[src/rtl/mouse_pkg.sv]
// ---------------------------------------------------------------------------
// mouse_pkg
// Shared definitions for the PS/2 mouse packet decoder:
//   - decoder FSM state encoding
//   - bit positions inside packet byte 0 (buttons, sync, signs, overflows)
//   - compact header struct holding the byte-0 fields kept across a packet
//   - axis_delta(): builds, scales and overflow-clamps one 9-bit delta
// ---------------------------------------------------------------------------
package mouse_pkg;

    typedef enum logic [1:0] {
        WAIT_B0 = 2'd0,
        GOT_B0  = 2'd1,
        GOT_B1  = 2'd2
    } mouse_state_t;

    // Byte 0 layout: {YO, XO, YS, XS, SYNC, BTN[2:0]}
    localparam int BTN_LSB  = 0;
    localparam int BTN_MSB  = 2;
    localparam int SYNC_BIT = 3;
    localparam int XS_BIT   = 4;
    localparam int YS_BIT   = 5;
    localparam int XO_BIT   = 6;
    localparam int YO_BIT   = 7;

    // Byte-0 fields that matter once the sync bit has been checked.
    typedef struct packed {
        logic       yo;
        logic       xo;
        logic       ys;
        logic       xs;
        logic [2:0] btn;
    } hdr_t;

    // 9-bit two's complement delta {sign, data}, arithmetically shifted right
    // by 'shift'. An overflowed axis reports zero movement with a clear sign.
    function automatic logic [8:0] axis_delta(
        input logic       sign,
        input logic [7:0] data,
        input logic       ovf,
        input int         shift
    );
        logic signed [8:0] v;
        v = $signed({sign, data});
        v = v >>> shift;
        if (ovf) begin
            v = '0;
        end
        return v;
    endfunction

endpackage

[src/rtl/mouse_packet_decoder.sv]
// ---------------------------------------------------------------------------
// mouse_packet_decoder
// Assembles 3-byte PS/2 mouse movement packets from the receiver byte stream
// and presents per-packet X/Y deltas for the game engine. Deltas and sign
// flags are nonzero for exactly one cycle per packet (the engine integrates
// them every cycle). Lost/garbled bytes are handled by checking the byte-0
// sync bit and by an inter-byte timeout that drops partial packets.
//
// Parameters
//   TIMEOUT_CYCLES  max clk cycles between bytes of one packet (>= 2)
//   DELTA_SHIFT     arithmetic right shift on each 9-bit delta (0..7)
//
// Ports
//   clk                in   system clock
//   arst_n             in   asynchronous active-low reset
//   i_byte[7:0]        in   received PS/2 data byte
//   i_byte_valid       in   1-cycle strobe, i_byte valid
//   o_mouse_dx[7:0]    out  X delta low 8 bits (0 unless o_packet_valid)
//   o_mouse_dy[7:0]    out  Y delta low 8 bits (0 unless o_packet_valid)
//   o_is_mouse_dx_neg  out  X delta bit 8 (0 unless o_packet_valid)
//   o_is_mouse_dy_neg  out  Y delta bit 8 (0 unless o_packet_valid)
//   o_buttons[2:0]     out  {middle,right,left} of last good packet
//   o_packet_valid     out  1-cycle pulse, packet decoded
//   o_sync_error       out  1-cycle pulse, byte discarded or packet aborted
// ---------------------------------------------------------------------------
module mouse_packet_decoder
    import mouse_pkg::*;
#(
    parameter int TIMEOUT_CYCLES = 100000,
    parameter int DELTA_SHIFT    = 0
) (
    input  logic       clk,
    input  logic       arst_n,
    input  logic [7:0] i_byte,
    input  logic       i_byte_valid,
    output logic [7:0] o_mouse_dx,
    output logic [7:0] o_mouse_dy,
    output logic       o_is_mouse_dx_neg,
    output logic       o_is_mouse_dy_neg,
    output logic [2:0] o_buttons,
    output logic       o_packet_valid,
    output logic       o_sync_error
);

    localparam int               CNT_W   = $clog2(TIMEOUT_CYCLES);
    localparam logic [CNT_W-1:0] CNT_MAX = CNT_W'(TIMEOUT_CYCLES - 1);

    mouse_state_t     state_q, state_d;
    hdr_t             hdr_q, hdr_d;
    logic [7:0]       xbyte_q, xbyte_d;
    logic [CNT_W-1:0] cnt_q, cnt_d;
    logic [8:0]       dx9_q, dx9_d;
    logic [8:0]       dy9_q, dy9_d;
    logic [2:0]       buttons_q, buttons_d;
    logic             valid_q, valid_d;
    logic             sync_err_q, sync_err_d;

    logic             timeout_hit;

    assign timeout_hit = (cnt_q == CNT_MAX);

    always_comb begin
        state_d    = state_q;
        hdr_d      = hdr_q;
        xbyte_d    = xbyte_q;
        cnt_d      = cnt_q;
        buttons_d  = buttons_q;
        // Pulse-type outputs default to zero every cycle.
        dx9_d      = '0;
        dy9_d      = '0;
        valid_d    = 1'b0;
        sync_err_d = 1'b0;

        case (state_q)
            WAIT_B0: begin
                cnt_d = '0;
                if (i_byte_valid) begin
                    if (i_byte[SYNC_BIT]) begin
                        hdr_d.btn = i_byte[BTN_MSB:BTN_LSB];
                        hdr_d.xs  = i_byte[XS_BIT];
                        hdr_d.ys  = i_byte[YS_BIT];
                        hdr_d.xo  = i_byte[XO_BIT];
                        hdr_d.yo  = i_byte[YO_BIT];
                        state_d   = GOT_B0;
                    end else begin
                        sync_err_d = 1'b1;
                    end
                end
            end

            GOT_B0: begin
                // A byte on the timeout cycle takes priority over the abort.
                if (i_byte_valid) begin
                    xbyte_d = i_byte;
                    cnt_d   = '0;
                    state_d = GOT_B1;
                end else if (timeout_hit) begin
                    cnt_d      = '0;
                    sync_err_d = 1'b1;
                    state_d    = WAIT_B0;
                end else begin
                    cnt_d = cnt_q + 1'b1;
                end
            end

            GOT_B1: begin
                if (i_byte_valid) begin
                    dx9_d     = axis_delta(hdr_q.xs, xbyte_q, hdr_q.xo, DELTA_SHIFT);
                    dy9_d     = axis_delta(hdr_q.ys, i_byte, hdr_q.yo, DELTA_SHIFT);
                    buttons_d = hdr_q.btn;
                    valid_d   = 1'b1;
                    cnt_d     = '0;
                    state_d   = WAIT_B0;
                end else if (timeout_hit) begin
                    cnt_d      = '0;
                    sync_err_d = 1'b1;
                    state_d    = WAIT_B0;
                end else begin
                    cnt_d = cnt_q + 1'b1;
                end
            end

            default: begin
                cnt_d   = '0;
                state_d = WAIT_B0;
            end
        endcase
    end

    always_ff @(posedge clk or negedge arst_n) begin
        if (!arst_n) begin
            state_q    <= WAIT_B0;
            hdr_q      <= '0;
            xbyte_q    <= '0;
            cnt_q      <= '0;
            dx9_q      <= '0;
            dy9_q      <= '0;
            buttons_q  <= '0;
            valid_q    <= 1'b0;
            sync_err_q <= 1'b0;
        end else begin
            state_q    <= state_d;
            hdr_q      <= hdr_d;
            xbyte_q    <= xbyte_d;
            cnt_q      <= cnt_d;
            dx9_q      <= dx9_d;
            dy9_q      <= dy9_d;
            buttons_q  <= buttons_d;
            valid_q    <= valid_d;
            sync_err_q <= sync_err_d;
        end
    end

    assign o_mouse_dx        = dx9_q[7:0];
    assign o_mouse_dy        = dy9_q[7:0];
    assign o_is_mouse_dx_neg = dx9_q[8];
    assign o_is_mouse_dy_neg = dy9_q[8];
    assign o_buttons         = buttons_q;
    assign o_packet_valid    = valid_q;
    assign o_sync_error      = sync_err_q;

endmodule

[config.mk]
export PLATFORM = ihp-sg13g2
export DESIGN_NAME = mouse_packet_decoder
export DESIGN_NICKNAME = d
export VERILOG_FILES = /design/src/rtl/mouse_pkg.sv /design/src/rtl/mouse_packet_decoder.sv
export SDC_FILE = /design/constraint.sdc
export NUM_CORES = 1
export LEC_CHECK = 0
export ABC_AREA = 0
export BUFFER_PORTS_ARGS = -buffer_cell sg13g2_buf_2
export CAP_MARGIN = 5
export CORE_ASPECT_RATIO = 0.75
export CORE_MARGIN = 25
export CORE_UTILIZATION = 56
export DETAILED_ROUTE_END_ITERATION = 6
export GPL_ROUTABILITY_DRIVEN = 1
export GPL_TIMING_DRIVEN = 0
export PLACE_DENSITY = 0.81
export REMOVE_ABC_BUFFERS = 1
export SLEW_MARGIN = 20
export SYNTH_ARGS = -nofsm -noshare
export SYNTH_HDL_FRONTEND = slang
export SYNTH_SLANG_ARGS = --single-unit
[constraint.sdc]
create_clock -name clk -period 1.8 [get_ports clk]
set_clock_uncertainty 0.2 [all_clocks]
set_input_delay 0.36 -clock clk [delete_from_list [all_inputs] [get_ports clk]]
set_output_delay 0.36 -clock clk [all_outputs]
set_load 0.01 [all_outputs]
# --- Yosys cells after proc, flatten, opt, wreduce, memory -nomap -nowiden ---
# Index checks and enable logic that the tools add are counted.
word_totals:
  reg_bits: 57
  inputBits: 11
  out_inout_bits: 23
  wordCells: 47
classes:
  n_addsub: 1
  eq_ne: 5
  mux: 22
  n_reduce_logical: 6
op_table:
  columns: ["op", "n"]
  rows:
  - ["$mux W9", 6]
  - ["$mux W17", 3]
  - ["$add A17 B1 Y17 const B", 1]
  - ["$eq A17 B17 Y1 const B", 1]
  - ["$mux W2", 5]
  - ["$mux W1", 6]
  - ["$pmux W2 S3", 1]
  - ["$reduce_and A2 Y1", 3]
  - ["$ne A2 B2 Y1 const B", 2]
  - ["$reduce_and A3 Y1", 1]
  - ["$eq A2 B1 Y1 const B", 1]
  - ["$eq A2 B2 Y1 const B", 1]
  - ["$logic_not A2 Y1", 1]
  - ["$pmux W1 S2", 1]
  - ["$reduce_or A2 Y1", 1]

# --- Logic depth before layout (Yosys ltp) ---
# Gate-level depths: netlist (run 1).
logic_depth:
  ltp_word: 4
  ltp_mapped: 5

# --- Worst setup path before layout (run 1) ---
# OpenSTA, ideal clock, no wires.
synth_path:
  path_type: "register to register"
  from: "reg cnt_q[1]"
  to: "reg cnt_q[16]"
  setup_time_ps: 138
  t_arrival_ps: 994
  path_slack_ps: 468
  path_stages_with_launch: 6
  path_buffers: 1
  period_less_slack_ps: 1332
  path_cell_list: "dfrbpq_1 -> nand4_1 -> buf_1 -> nor4_1 -> mux2_1 -> nor4_1"
synth_via:
  elab_chain_cells: 4
synth_rtl:
  columns: ["element", "line_no", "rtl"]
  rows:
  - ["start, declared", "mouse_packet_decoder.sv:51", "logic [CNT_W-1:0] cnt_q, cnt_d;"]
  - ["start signal, assigned", "mouse_packet_decoder.sv:145", "cnt_q <= cnt_d;"]
  - ["$add A17 B1 Y17 / $eq A17 B17 Y1 (equally long branches)", "mouse_packet_decoder.sv:102, mouse_packet_decoder.sv:119, mouse_packet_decoder.sv:60", null]
  - ["$mux W17 (*)", "mouse_packet_decoder.sv:97, mouse_packet_decoder.sv:114", null]
  - ["$mux W17 (*)", "mouse_packet_decoder.sv:107", "if (i_byte_valid) begin"]
  - ["$mux W17 (*)", null, null]
  - ["named net cnt_d[16]", "mouse_packet_decoder.sv:51", null]
# The timed path passes the listed nets; every way through them passes the cells marked *.
# A chain may end at the register's enable or synchronous reset.

# --- Final worst setup path (run 1) ---
layout_path:
  from: "reg cnt_q[0]"
  to: "reg cnt_q[16]"
# The elaborated chain is that of the path after synthesis.

==> results.py, run 1 <==
metrics = {
    "outcome": {
        "status": "finished with violations",
        "violations": "max-fanout violations",
    },
    "logic_synthesis": {
        "yosysSeqAreaShare": 0.663,
        "syn-cell-area_um2": 4210,
        "synth_cell_types": 23,
        "synth.avg_cell_area_um2": 22.2,
        "synth_warnings": 1,
        "ys_ff_latch": 57,
        "syn-instance-count": 190,
    },
    "cts": {
        "cts_sinks": 57,
        "clock_tree.buffer_depth": 2,
        "ctsResizeCount": 0,
        "cts_buffers": 17,
        "clock_latency_ns": 0.32,
        "path_clk_slew_ns": 0.03,
        "h-tree-depth": 4,
        "cts_tree": "done",
        "clockRootBuffer": "buf_4",
    },
    "die": {
        "num_tap_cells": 0,
        "io_pins": 34,
        "core_um2": 7140,
        "die_y_um": 125,
        "dieArea_um2": 18800,
        "die_x_um": 150,
        "rows": 19,
        "start_util": 0.590,
    },
    "final_layout": {
        "drive_gt1_frac": 0.199,
        "diodes": 0,
        "seq_area_um2": 2790,
        "multi_input_area_um2": 1350,
        "syn_to_final_growth_pct": 22.2,
        "stdcell_count": 266,
        "fillers": 288,
        "final_nets": 272,
    },
    "drt": {
        "wl_metal2_mm": 3.89,
        "drt_iter0_markers": 153,
        "drcViolationCount": 0,
        "wl_per_cell_um": 27.1,
        "wl_metal3_mm": 3.15,
        "drtAntennaViolNets": 0,
        "routed_wl_mm": 7.20,
        "vias": 1639,
        "dr.pass1.iters": 4,
        "dr_wl_metal4_um": 162,
        "via_per_inst": 6.16,
    },
    "sta": {
        "min_period_over_period": 0.844,
        "slew_viol_final": 0,
        "whs_ns": 0.0653,
        "setup_viol": 0,
        "rsz0062_at_grt": "false",
        "slew_headroom": 0.849,
        "fin_tns_setup_ns": 0,
        "hold_viol_final": 0,
        "drv_fanout": 1,
        "clock.fmax_mhz": 659,
        "layout_min_cycle_time_ns": 1.52,
        "worst_slew_pin_slew_ns": 0.378,
    },
    "placed_design": {
        "gp_congestion": 0.514,
        "hpwl_mm": 4.94,
        "dp_cells": 231,
        "port_buffers": 33,
    },
    "pwr": {
        "leakagePower_nw": 165,
        "ir_drop_mv": 5.70,
        "pwr_density_cell_nw_per_um2": 661,
        "p_total_mw": 3.40,
    },
    "worst_setup_path": {
        "cp.arrival_ns": 1.49,
        "path_depth": 5,
        "regToRegSetupSlack_ns": 0.28,
        "critPathMaxStageDelay_ns": 0.30,
        "cp_cell_sequence": "nand4_1 -> buf_2 -> nor4_1 -> mux2_1 -> nor4_1",
        "path_common_cell": "nor4_1",
        "required_ns": 1.77,
        "startpoint": "cnt_q[0]",
        "path_buf_inv": 1,
        "critical_path_class": "reg -> reg",
        "rr_startpoint": "cnt_q[0]",
        "reg2reg_depth": 5,
        "cp_slowest_cell": "nor4_1",
        "crit_path_end_kind": "flop",
        "startpoint_type": "flop",
        "path_max_fanout": 6,
        "critical_path.top_delay_family": "simple AND/OR/NAND/NOR gates",
    },
    "global_routing": {
        "overflow": 0,
        "grt_max_degree": 17,
        "track_usage": 0.0549,
        "grt_pass1_vias": 1689,
        "antenna_found_initial": 0,
        "grt_pass1_wl_mm": 11.3,
    },
    "hold_path": {
        "hold_path_depth": 3,
        "min_from": "i_byte[3]",
        "min_path_type": "in -> reg",
    },
    "flow_run": {
        "maxCapViolations": 0,
    },
}
path summary, 6_finish.rpt:
kind                              end
min in group asynchronous    dy9_q[4]
max reg2reg                 cnt_q[16]
min reg2reg                  dy9_q[8]
min                          dy9_q[3]
max in group asynchronous  xbyte_q[3]
max                         cnt_q[16]
per-stage QoR:
stage,util,worst slack [ns],cell area [um^2]
detailed placement,0.640,0.0928,4570
floorplan,-,0.375,4170
finish,0.721,0.282,5140
global route,0.721,0.176,5140
global placement,0.627,0.202,4470
CTS,0.709,0.0992,5060
layout by cell type, fill, tap and decap left out, types with 5 or more instances in the layout:
cell type	n
nor2_1	24
buf_2	34
xnor2_1	10
nor3_1	5
nor4_1	7
dfrbpq_1	57
dlygate4sd3_1	7
and2_1	19
nand2_1	7
mux2_1	18
xor2_1	5
buf_1	16
buf_8	16
inv_1	12
nand4_1	8
routing by layer:
metal   global-route usage  share of wire  up-vias
Metal1                   -              -      842
Metal2               0.138           0.54      761
Metal3              0.0866           0.44       36
Metal4                   0          0.023        0
Metal5                   0              0        -
worst min-delay path, cell delays in order:
cell and delay, ns:
buf_2 0.07, inv_1 0.06, nor3_1 0.06
report_power, final:
part	internal, mW	switching [mW]
Combinational	0.157	0.115
Sequential	2.00	0.0763
Clock	0.678	0.370
Total	2.84	0.562
Yosys cell counts:
| cell | number | area (um^2) |
|---|---|---|
| nand2b_1 | 3 | 27.2 |
| nand2_1 | 7 | 50.8 |
| buf_1 | 5 | 36.3 |
| a21oi_1 | 1 | 9.07 |
| or2_1 | 1 | 9.07 |
| or3_1 | 1 | 12.7 |
| and2_1 | 19 | 172 |
| nor4_1 | 7 | 76.2 |
| mux2_1 | 18 | 327 |
| xnor2_1 | 10 | 145 |
| nor2b_1 | 2 | 18.1 |
| or4_1 | 1 | 14.5 |
| nor3_1 | 5 | 45.4 |
| nand4_1 | 8 | 87.1 |
| nand2_2 | 1 | 10.9 |
| and4_2 | 1 | 16.3 |
| nand3_1 | 4 | 36.3 |
| o21ai_1 | 4 | 36.3 |
| a21o_1 | 1 | 12.7 |
| inv_1 | 5 | 27.2 |
| dfrbpq_1 | 57 | 2790 |
| xor2_1 | 5 | 72.6 |
| nor2_1 | 24 | 174 |
timing repair:
item / in CTS / in global routing
setup buffers: 0 / 4
hold buffers: 4 / 3
endpoints found under the hold margin: 4 / 3
setup endpoints to repair: 0 / 1
registers in the layout, indices dropped and copies added, names as in the netlist:
signal          cells
hdr_q               7
o_buttons           3
dx9_q               9
dy9_q               9
cnt_q              17
o_packet_valid      1
xbyte_q             8
state_q             2
o_sync_error        1
logic make-up after synthesis:
logic type	count (synthesis)	synth area share
DFF	57	0.663
buffers and inverters	10	0.0151
and+or+nand+nor	84	0.178
xor gates and xnor gates	15	0.0517
AOI/OAI and AO/OA	6	0.0138
muxes	18	0.0776
area by class of cell:
cell class                      count  area share
Clock inverter                      7     0.00741
Multi-Input combinational cell    123       0.263
Sequential cell                    57       0.543
Clock buffer                       17      0.0762
Timing Repair Buffer               57       0.105
Inverter                            5     0.00529
No activity file was read; power rests on OpenSTA's default activity.
==> inputs of run 2 (changes only) <==
--- a/config.mk
+++ b/config.mk
@@ -10,11 +10,11 @@
 export CAP_MARGIN = 5
 export CORE_ASPECT_RATIO = 0.75
 export CORE_MARGIN = 25
-export CORE_UTILIZATION = 56
+export CORE_UTILIZATION = 50
 export DETAILED_ROUTE_END_ITERATION = 6
 export GPL_ROUTABILITY_DRIVEN = 1
 export GPL_TIMING_DRIVEN = 0
-export PLACE_DENSITY = 0.81
+export PLACE_DENSITY = 0.77
 export REMOVE_ABC_BUFFERS = 1
 export SLEW_MARGIN = 20
 export SYNTH_ARGS = -nofsm -noshare
==> constraint.sdc (replaced) <==
create_clock -name clk -period 1.2 [get_ports clk]
set_clock_uncertainty 0.2 [all_clocks]
set_input_delay 0.24 -clock clk [delete_from_list [all_inputs] [get_ports clk]]
set_output_delay 0.24 -clock clk [all_outputs]
set_load 0.01 [all_outputs]
==> run 2 against run 1 <==
Compared with the run above:
- combinational power is 63% higher
- maximum frequency up 20%
- the run ends with max-fanout violations, negative setup slack unresolved
- die area up 7.5%
- final area rose by 6.3%
- critical path type unchanged
==> results.py, run 2 (synthesis results as in run 1) <==
metrics = {
    "outcome": {
        "status": "finished with violations",
        "violations": "max-fanout violations, negative setup slack",
    },
    "drt": {
        "dr_wl_metal4_um": 173,
        "drcViolationCount": 0,
        "wl_metal2_mm": 4.15,
        "vias": 1667,
        "dr.pass1.iters": 4,
        "via_per_inst": 5.79,
        "drt_iter0_markers": 156,
        "wl_metal3_mm": 3.22,
        "drtAntennaViolNets": 0,
        "routed_wl_mm": 7.55,
        "wl_per_cell_um": 26.2,
    },
    "sta": {
        "clock.fmax_mhz": 790,
        "min_period_over_period": 1.05,
        "drv_fanout": 1,
        "whs_ns": 0.0232,
        "layout_min_cycle_time_ns": 1.27,
        "worst_slew_pin_slew_ns": 0.256,
        "hold_viol_final": 0,
        "slew_headroom": 0.898,
        "rsz0062_at_grt": "true",
        "fin_tns_setup_ns": -0.213,
        "fin_ws_ns": -0.0656,
        "setup_viol": 7,
        "slew_viol_final": 0,
    },
    "cts": {
        "cts_buffers": 17,
        "cts_tree": "done",
        "h-tree-depth": 4,
        "clock_latency_ns": 0.33,
        "clockRootBuffer": "buf_4",
        "path_clk_slew_ns": 0.03,
        "cts_sinks": 57,
        "clock_tree.buffer_depth": 2,
    },
    "global_routing": {
        "grt_max_degree": 17,
        "overflow": 0,
        "antenna_found_initial": 0,
        "grt_pass1_vias": 1726,
        "grt_pass1_wl_mm": 11.3,
        "track_usage": 0.0532,
    },
    "flow_run": {
        "maxCapViolations": 0,
    },
    "pwr": {
        "pwr_density_cell_nw_per_um2": 938,
        "clock_power_share": 0.306,
        "ir_drop_mv": 8.32,
        "swShare": 0.165,
        "p_seq_frac": 0.607,
        "leakagePower_nw": 198,
        "power_frac_comb": 0.087,
        "netSwitchingPower_uw": 847,
        "internal-power_mw": 4.28,
    },
    "final_layout": {
        "drive_gt1_frac": 0.292,
        "diodes": 0,
        "reg.largest.list": "cnt_q: 17 flops, dx9_q: 9 flops, dy9_q: 9 flops",
        "final_cell_mix": "dfrbpq_1, buf_2, buf_1",
        "largest_reg_flops": 17,
        "multi_input_area_um2": 1440,
        "syn_to_final_growth_pct": 29.9,
        "final_common_cell": "dfrbpq_1",
        "utilization": 0.688,
        "fillers": 338,
        "largest_register": "cnt_q",
        "final_nets": 294,
        "seq_area_um2": 2810,
    },
    "placed_design": {
        "gp_congestion": 0.490,
        "hpwl_mm": 4.85,
        "port_buffers": 33,
    },
    "die": {
        "core_um2": 7950,
        "num_tap_cells": 0,
        "rows": 20,
        "die_x_um": 156,
        "die_y_um": 129,
        "start_util": 0.530,
        "dieArea_um2": 20200,
        "io_pins": 34,
    },
    "worst_setup_path": {
        "critPathMaxStageDelay_ns": 0.22,
        "regToRegSetupSlack_ns": -0.07,
        "required_ns": 1.19,
        "cp_slowest_cell": "nand4_1",
        "crit_path_end_kind": "flop",
        "cp.arrival_ns": 1.25,
        "cp_cell_sequence": "nand4_1 -> nor4_2 -> mux2_1 -> nor4_1",
        "path_max_fanout": 4,
        "critical_path_class": "reg -> reg",
        "startpoint_type": "flop",
    },
    "hold_path": {
        "min_path_type": "in -> reg",
    },
}
run 2: routing by layer:
metal,part of all wire,GRT usage
Metal5,0,0
Metal2,0.55,0.142
Metal3,0.43,0.0788
Metal4,0.023,0
run 2: path summary, 6_finish.rpt:
path,depth (start not counted),to,startpoint
max reg2reg,4,cnt_q[16],cnt_q[6]
min in group asynchronous,2,cnt_q[7],arst_n
max in group asynchronous,4,dx9_q[3],arst_n
max,4,cnt_q[16],cnt_q[6]
min reg2reg,1,dx9_q[2],xbyte_q[2]
min,4,state_q[1],i_byte_valid
run 2: worst max-delay path: cells and delay by family (launching register included):
kind / cells / cell delay, ns
AND/OR/NAND/NOR: 3 / 0.53
flip-flops: 1 / 0.20
multiplexers: 1 / 0.20
run 2: through the flow:
step	setup WS (ns)	power [mW]	instances	area, um^2
after floorplan	-0.225	3.34	185	4170
after global placement	-0.408	3.50	218	4470
after detailed placement	-0.408	3.52	231	4570
after CTS	-0.0136	5.13	278	5340
after global routing	-0.130	5.31	288	5470
final	-0.0656	5.13	288	5470
run 2: cell type report:
cell class,count,share of cell area
sequential,57,0.514
timing repair buffer,79,0.138
clock inverter,7,0.00697
clock buffer,17,0.0717
multi-input combinational,123,0.264
inverter,5,0.00498
run 2: power by group through the flow:
stage | Sequential (mW) | Clock, mW | Combinational [mW]
detailed placement | 3.12 | 0 | 0.401
global route | 3.14 | 1.68 | 0.491
CTS | 3.11 | 1.59 | 0.435
global placement | 3.12 | 0 | 0.374
finish | 3.11 | 1.57 | 0.445
floorplan | 3.12 | 0 | 0.224
run 2: what timing repair did:
action | CTS | global route
setup buffers | 13 | 10
hold endpoints to repair | 24 | 0
pin swaps | 9 | 11
hold buffers | 10 | 0
resized for setup | 20 | 12
endpoints found under the setup margin | 36 | 31
==> inputs of run 3 (changes only) <==
--- a/config.mk
+++ b/config.mk
@@ -10,11 +10,10 @@
 export CAP_MARGIN = 5
 export CORE_ASPECT_RATIO = 0.75
 export CORE_MARGIN = 25
-export CORE_UTILIZATION = 50
+export CORE_UTILIZATION = 30
 export DETAILED_ROUTE_END_ITERATION = 6
 export GPL_ROUTABILITY_DRIVEN = 1
 export GPL_TIMING_DRIVEN = 0
-export PLACE_DENSITY = 0.77
 export REMOVE_ABC_BUFFERS = 1
 export SLEW_MARGIN = 20
 export SYNTH_ARGS = -nofsm -noshare
==> run 3 against run 2 <==
Compared with the run above:
- the run still ends with max-fanout violations, negative setup slack unresolved
- utilization down 28 points
- via count decreased by 0.90%
- global-route usage is 1.5 points lower
- routed wire length increased by 3.0%
- sequential power hardly changed
- count of clock-buffer cells in the layout unchanged
- combinational power grew 1%
==> results.py, run 3 (synthesis results as in run 1) <==
metrics = {
    "final_layout": {
        "utilization": 0.411,
        "syn_to_final_growth_pct": 30.7,
        "final_nets": 294,
        "largest_reg_flops": 17,
        "multi_input_area_um2": 1470,
        "seq_area_um2": 2810,
        "reg.largest.list": "cnt_q: 17 flops, dx9_q: 9 flops, dy9_q: 9 flops",
        "fillers": 809,
        "drive_gt1_frac": 0.323,
        "final_cell_mix": "dfrbpq_1, buf_2, buf_1",
        "finalInstanceArea_um2": 5500,
        "diodes": 0,
        "final_common_cell": "dfrbpq_1",
        "largest_register": "cnt_q",
    },
    "hold_path": {
        "min_path_type": "in -> reg",
    },
    "global_routing": {
        "busiest_layer": "Metal2",
        "grtUsagemetal2": 0.0893,
        "grt_pass1_wl_mm": 11.8,
        "grt_use_metal3": 0.0648,
        "grt_max_degree": 17,
        "grt_pass1_vias": 1728,
        "use_metal4": 0,
        "antenna_found_initial": 0,
        "overflow": 0,
        "track_usage": 0.0380,
    },
    "drt": {
        "wl_per_cell_um": 27.0,
        "via_per_inst": 5.74,
        "routed_wl_mm": 7.77,
        "drcViolationCount": 0,
        "dr.pass1.iters": 4,
        "dr_wl_metal4_um": 140,
        "drt_iter0_markers": 66,
        "vias": 1652,
        "wl_metal3_mm": 3.50,
        "wl_metal2_mm": 4.13,
        "drtAntennaViolNets": 0,
    },
    "placed_design": {
        "place_ws_ns": -0.455,
        "gp_congestion": 0.475,
        "hpwl_mm": 5.17,
        "dpl_cell_area_um2": 4570,
        "port_buffers": 33,
    },
    "worst_setup_path": {
        "startpoint_type": "flop",
        "path_max_fanout": 5,
        "crit_path_end_kind": "flop",
        "cp_cell_sequence": "buf_2 -> nor2_2 -> nand4_1 -> o21ai_1 -> buf_2 -> nor2_1",
        "cp.arrival_ns": 1.25,
        "reg2reg_depth": 6,
        "regToRegSetupSlack_ns": -0.04,
        "path_common_cell": "buf_2",
        "critical_path_class": "reg -> reg",
        "endpoint": "cnt_q[15]",
        "required_ns": 1.21,
        "startpoint": "cnt_q[5]",
        "critPathMaxStageDelay_ns": 0.24,
        "r2r_end": "cnt_q[15]",
        "cp_slowest_cell": "nand4_1",
        "rr_startpoint": "cnt_q[5]",
    },
    "cts": {
        "cts_tree": "done",
        "clockRootBuffer": "buf_4",
        "cts_buffers": 17,
        "clock_latency_ns": 0.33,
        "h-tree-depth": 4,
        "cts_sinks": 57,
        "clock_tree.buffer_depth": 2,
        "path_clk_slew_ns": 0.03,
    },
    "die": {
        "num_tap_cells": 0,
        "die_y_um": 153,
        "io_pins": 34,
        "start_util": 0.314,
        "rows": 26,
        "die_x_um": 187,
        "core_um2": 13400,
        "dieArea_um2": 28500,
    },
    "sta": {
        "slew_viol_final": 0,
        "drv_fanout": 1,
        "clock.fmax_mhz": 805,
        "rsz0062_at_grt": "true",
        "fin_tns_setup_ns": -0.188,
        "layout_min_cycle_time_ns": 1.24,
        "fin_ws_ns": -0.0425,
        "slew_headroom": 0.902,
        "min_period_over_period": 1.04,
        "hold_viol_final": 0,
        "worst_slew_pin_slew_ns": 0.247,
        "setup_viol": 7,
    },
    "pwr": {
        "internal-power_mw": 4.28,
        "swShare": 0.166,
        "leakagePower_nw": 528,
        "clock_power_share": 0.307,
        "pwr_density_cell_nw_per_um2": 933,
        "power_frac_comb": 0.088,
        "ir_drop_mv": 15.2,
        "p_seq_frac": 0.606,
        "netSwitchingPower_uw": 851,
    },
    "flow_run": {
        "maxCapViolations": 0,
    },
    "outcome": {
        "status": "finished with violations",
        "violations": "max-fanout violations, negative setup slack",
    },
}
==> run 3: cell types whose count changed in the layout (fill, tap and decap cells not counted), sizes merged <==
cell,before,now
buf,86,87
dlygate4sd3,10,9
==> run 3: worst min-delay path by stage <==
stage | startpoint | slack [ns] | end | cells after the start
detailed placement | xbyte_q[6] | 0.06 | dx9_q[6] | 1
CTS | i_byte_valid | 0.0005 | dx9_q[8] | 4
finish | i_byte[3] | 0.004 | o_sync_error | 3
global placement | xbyte_q[3] | 0.06 | dx9_q[3] | 1
floorplan | hdr_q[6] | 0.05 | dy9_q[3] | 1
global route | i_byte[3] | 0.002 | o_sync_error | 3
==> run 3: area by class of cell <==
cell class,count,area share
timing repair buffer,79,0.139
sequential,57,0.511
inverter,5,0.00495
multi-input combinational,123,0.266
clock inverter,7,0.00692
clock buffer,17,0.0712
==> run 3: through the flow <==
stage / std cells / hold WS, ns / power, mW
final: 288 / 0.00384 / 5.13
after global routing: 288 / 0.00179 / 5.31
after CTS: 275 / 0.000496 / 5.15
after detailed placement: 232 / 0.0611 / 3.53
after global placement: 218 / 0.0612 / 3.50
after floorplan: 185 / 0.0500 / 3.34
==> run 3: power by group through the flow <==
stage	registers, mW	logic, mW	clock network [mW]
floorplan	3.12	0.224	0
global placement	3.12	0.378	0
detailed placement	3.13	0.402	0
CTS	3.11	0.436	1.60
global route	3.14	0.493	1.68
finish	3.11	0.450	1.57
==> run 3: layer usage <==
layer / share of wire / vias up
Metal1: - / 879
Metal5: 0 / -
Metal3: 0.45 / 20
Metal4: 0.018 / 0
Metal2: 0.53 / 753
==> run 3: repair_timing <==
action                                 in CTS  in global routing
resized for setup                          19                 21
setup endpoints to repair                  36                 36
pin swaps                                   7                 16
hold buffers                                8                  1
endpoints found under the hold margin      23                  1
setup buffers                              12                 12
==> run 3: worst max-delay path, delay by kind of cell (launching register included) <==
family                 cells  cell delay, ns
DFF                        1            0.20
and+or+nand+nor            3            0.35
buffers and inverters      2            0.24
AOI/OAI and AO/OA          1            0.15
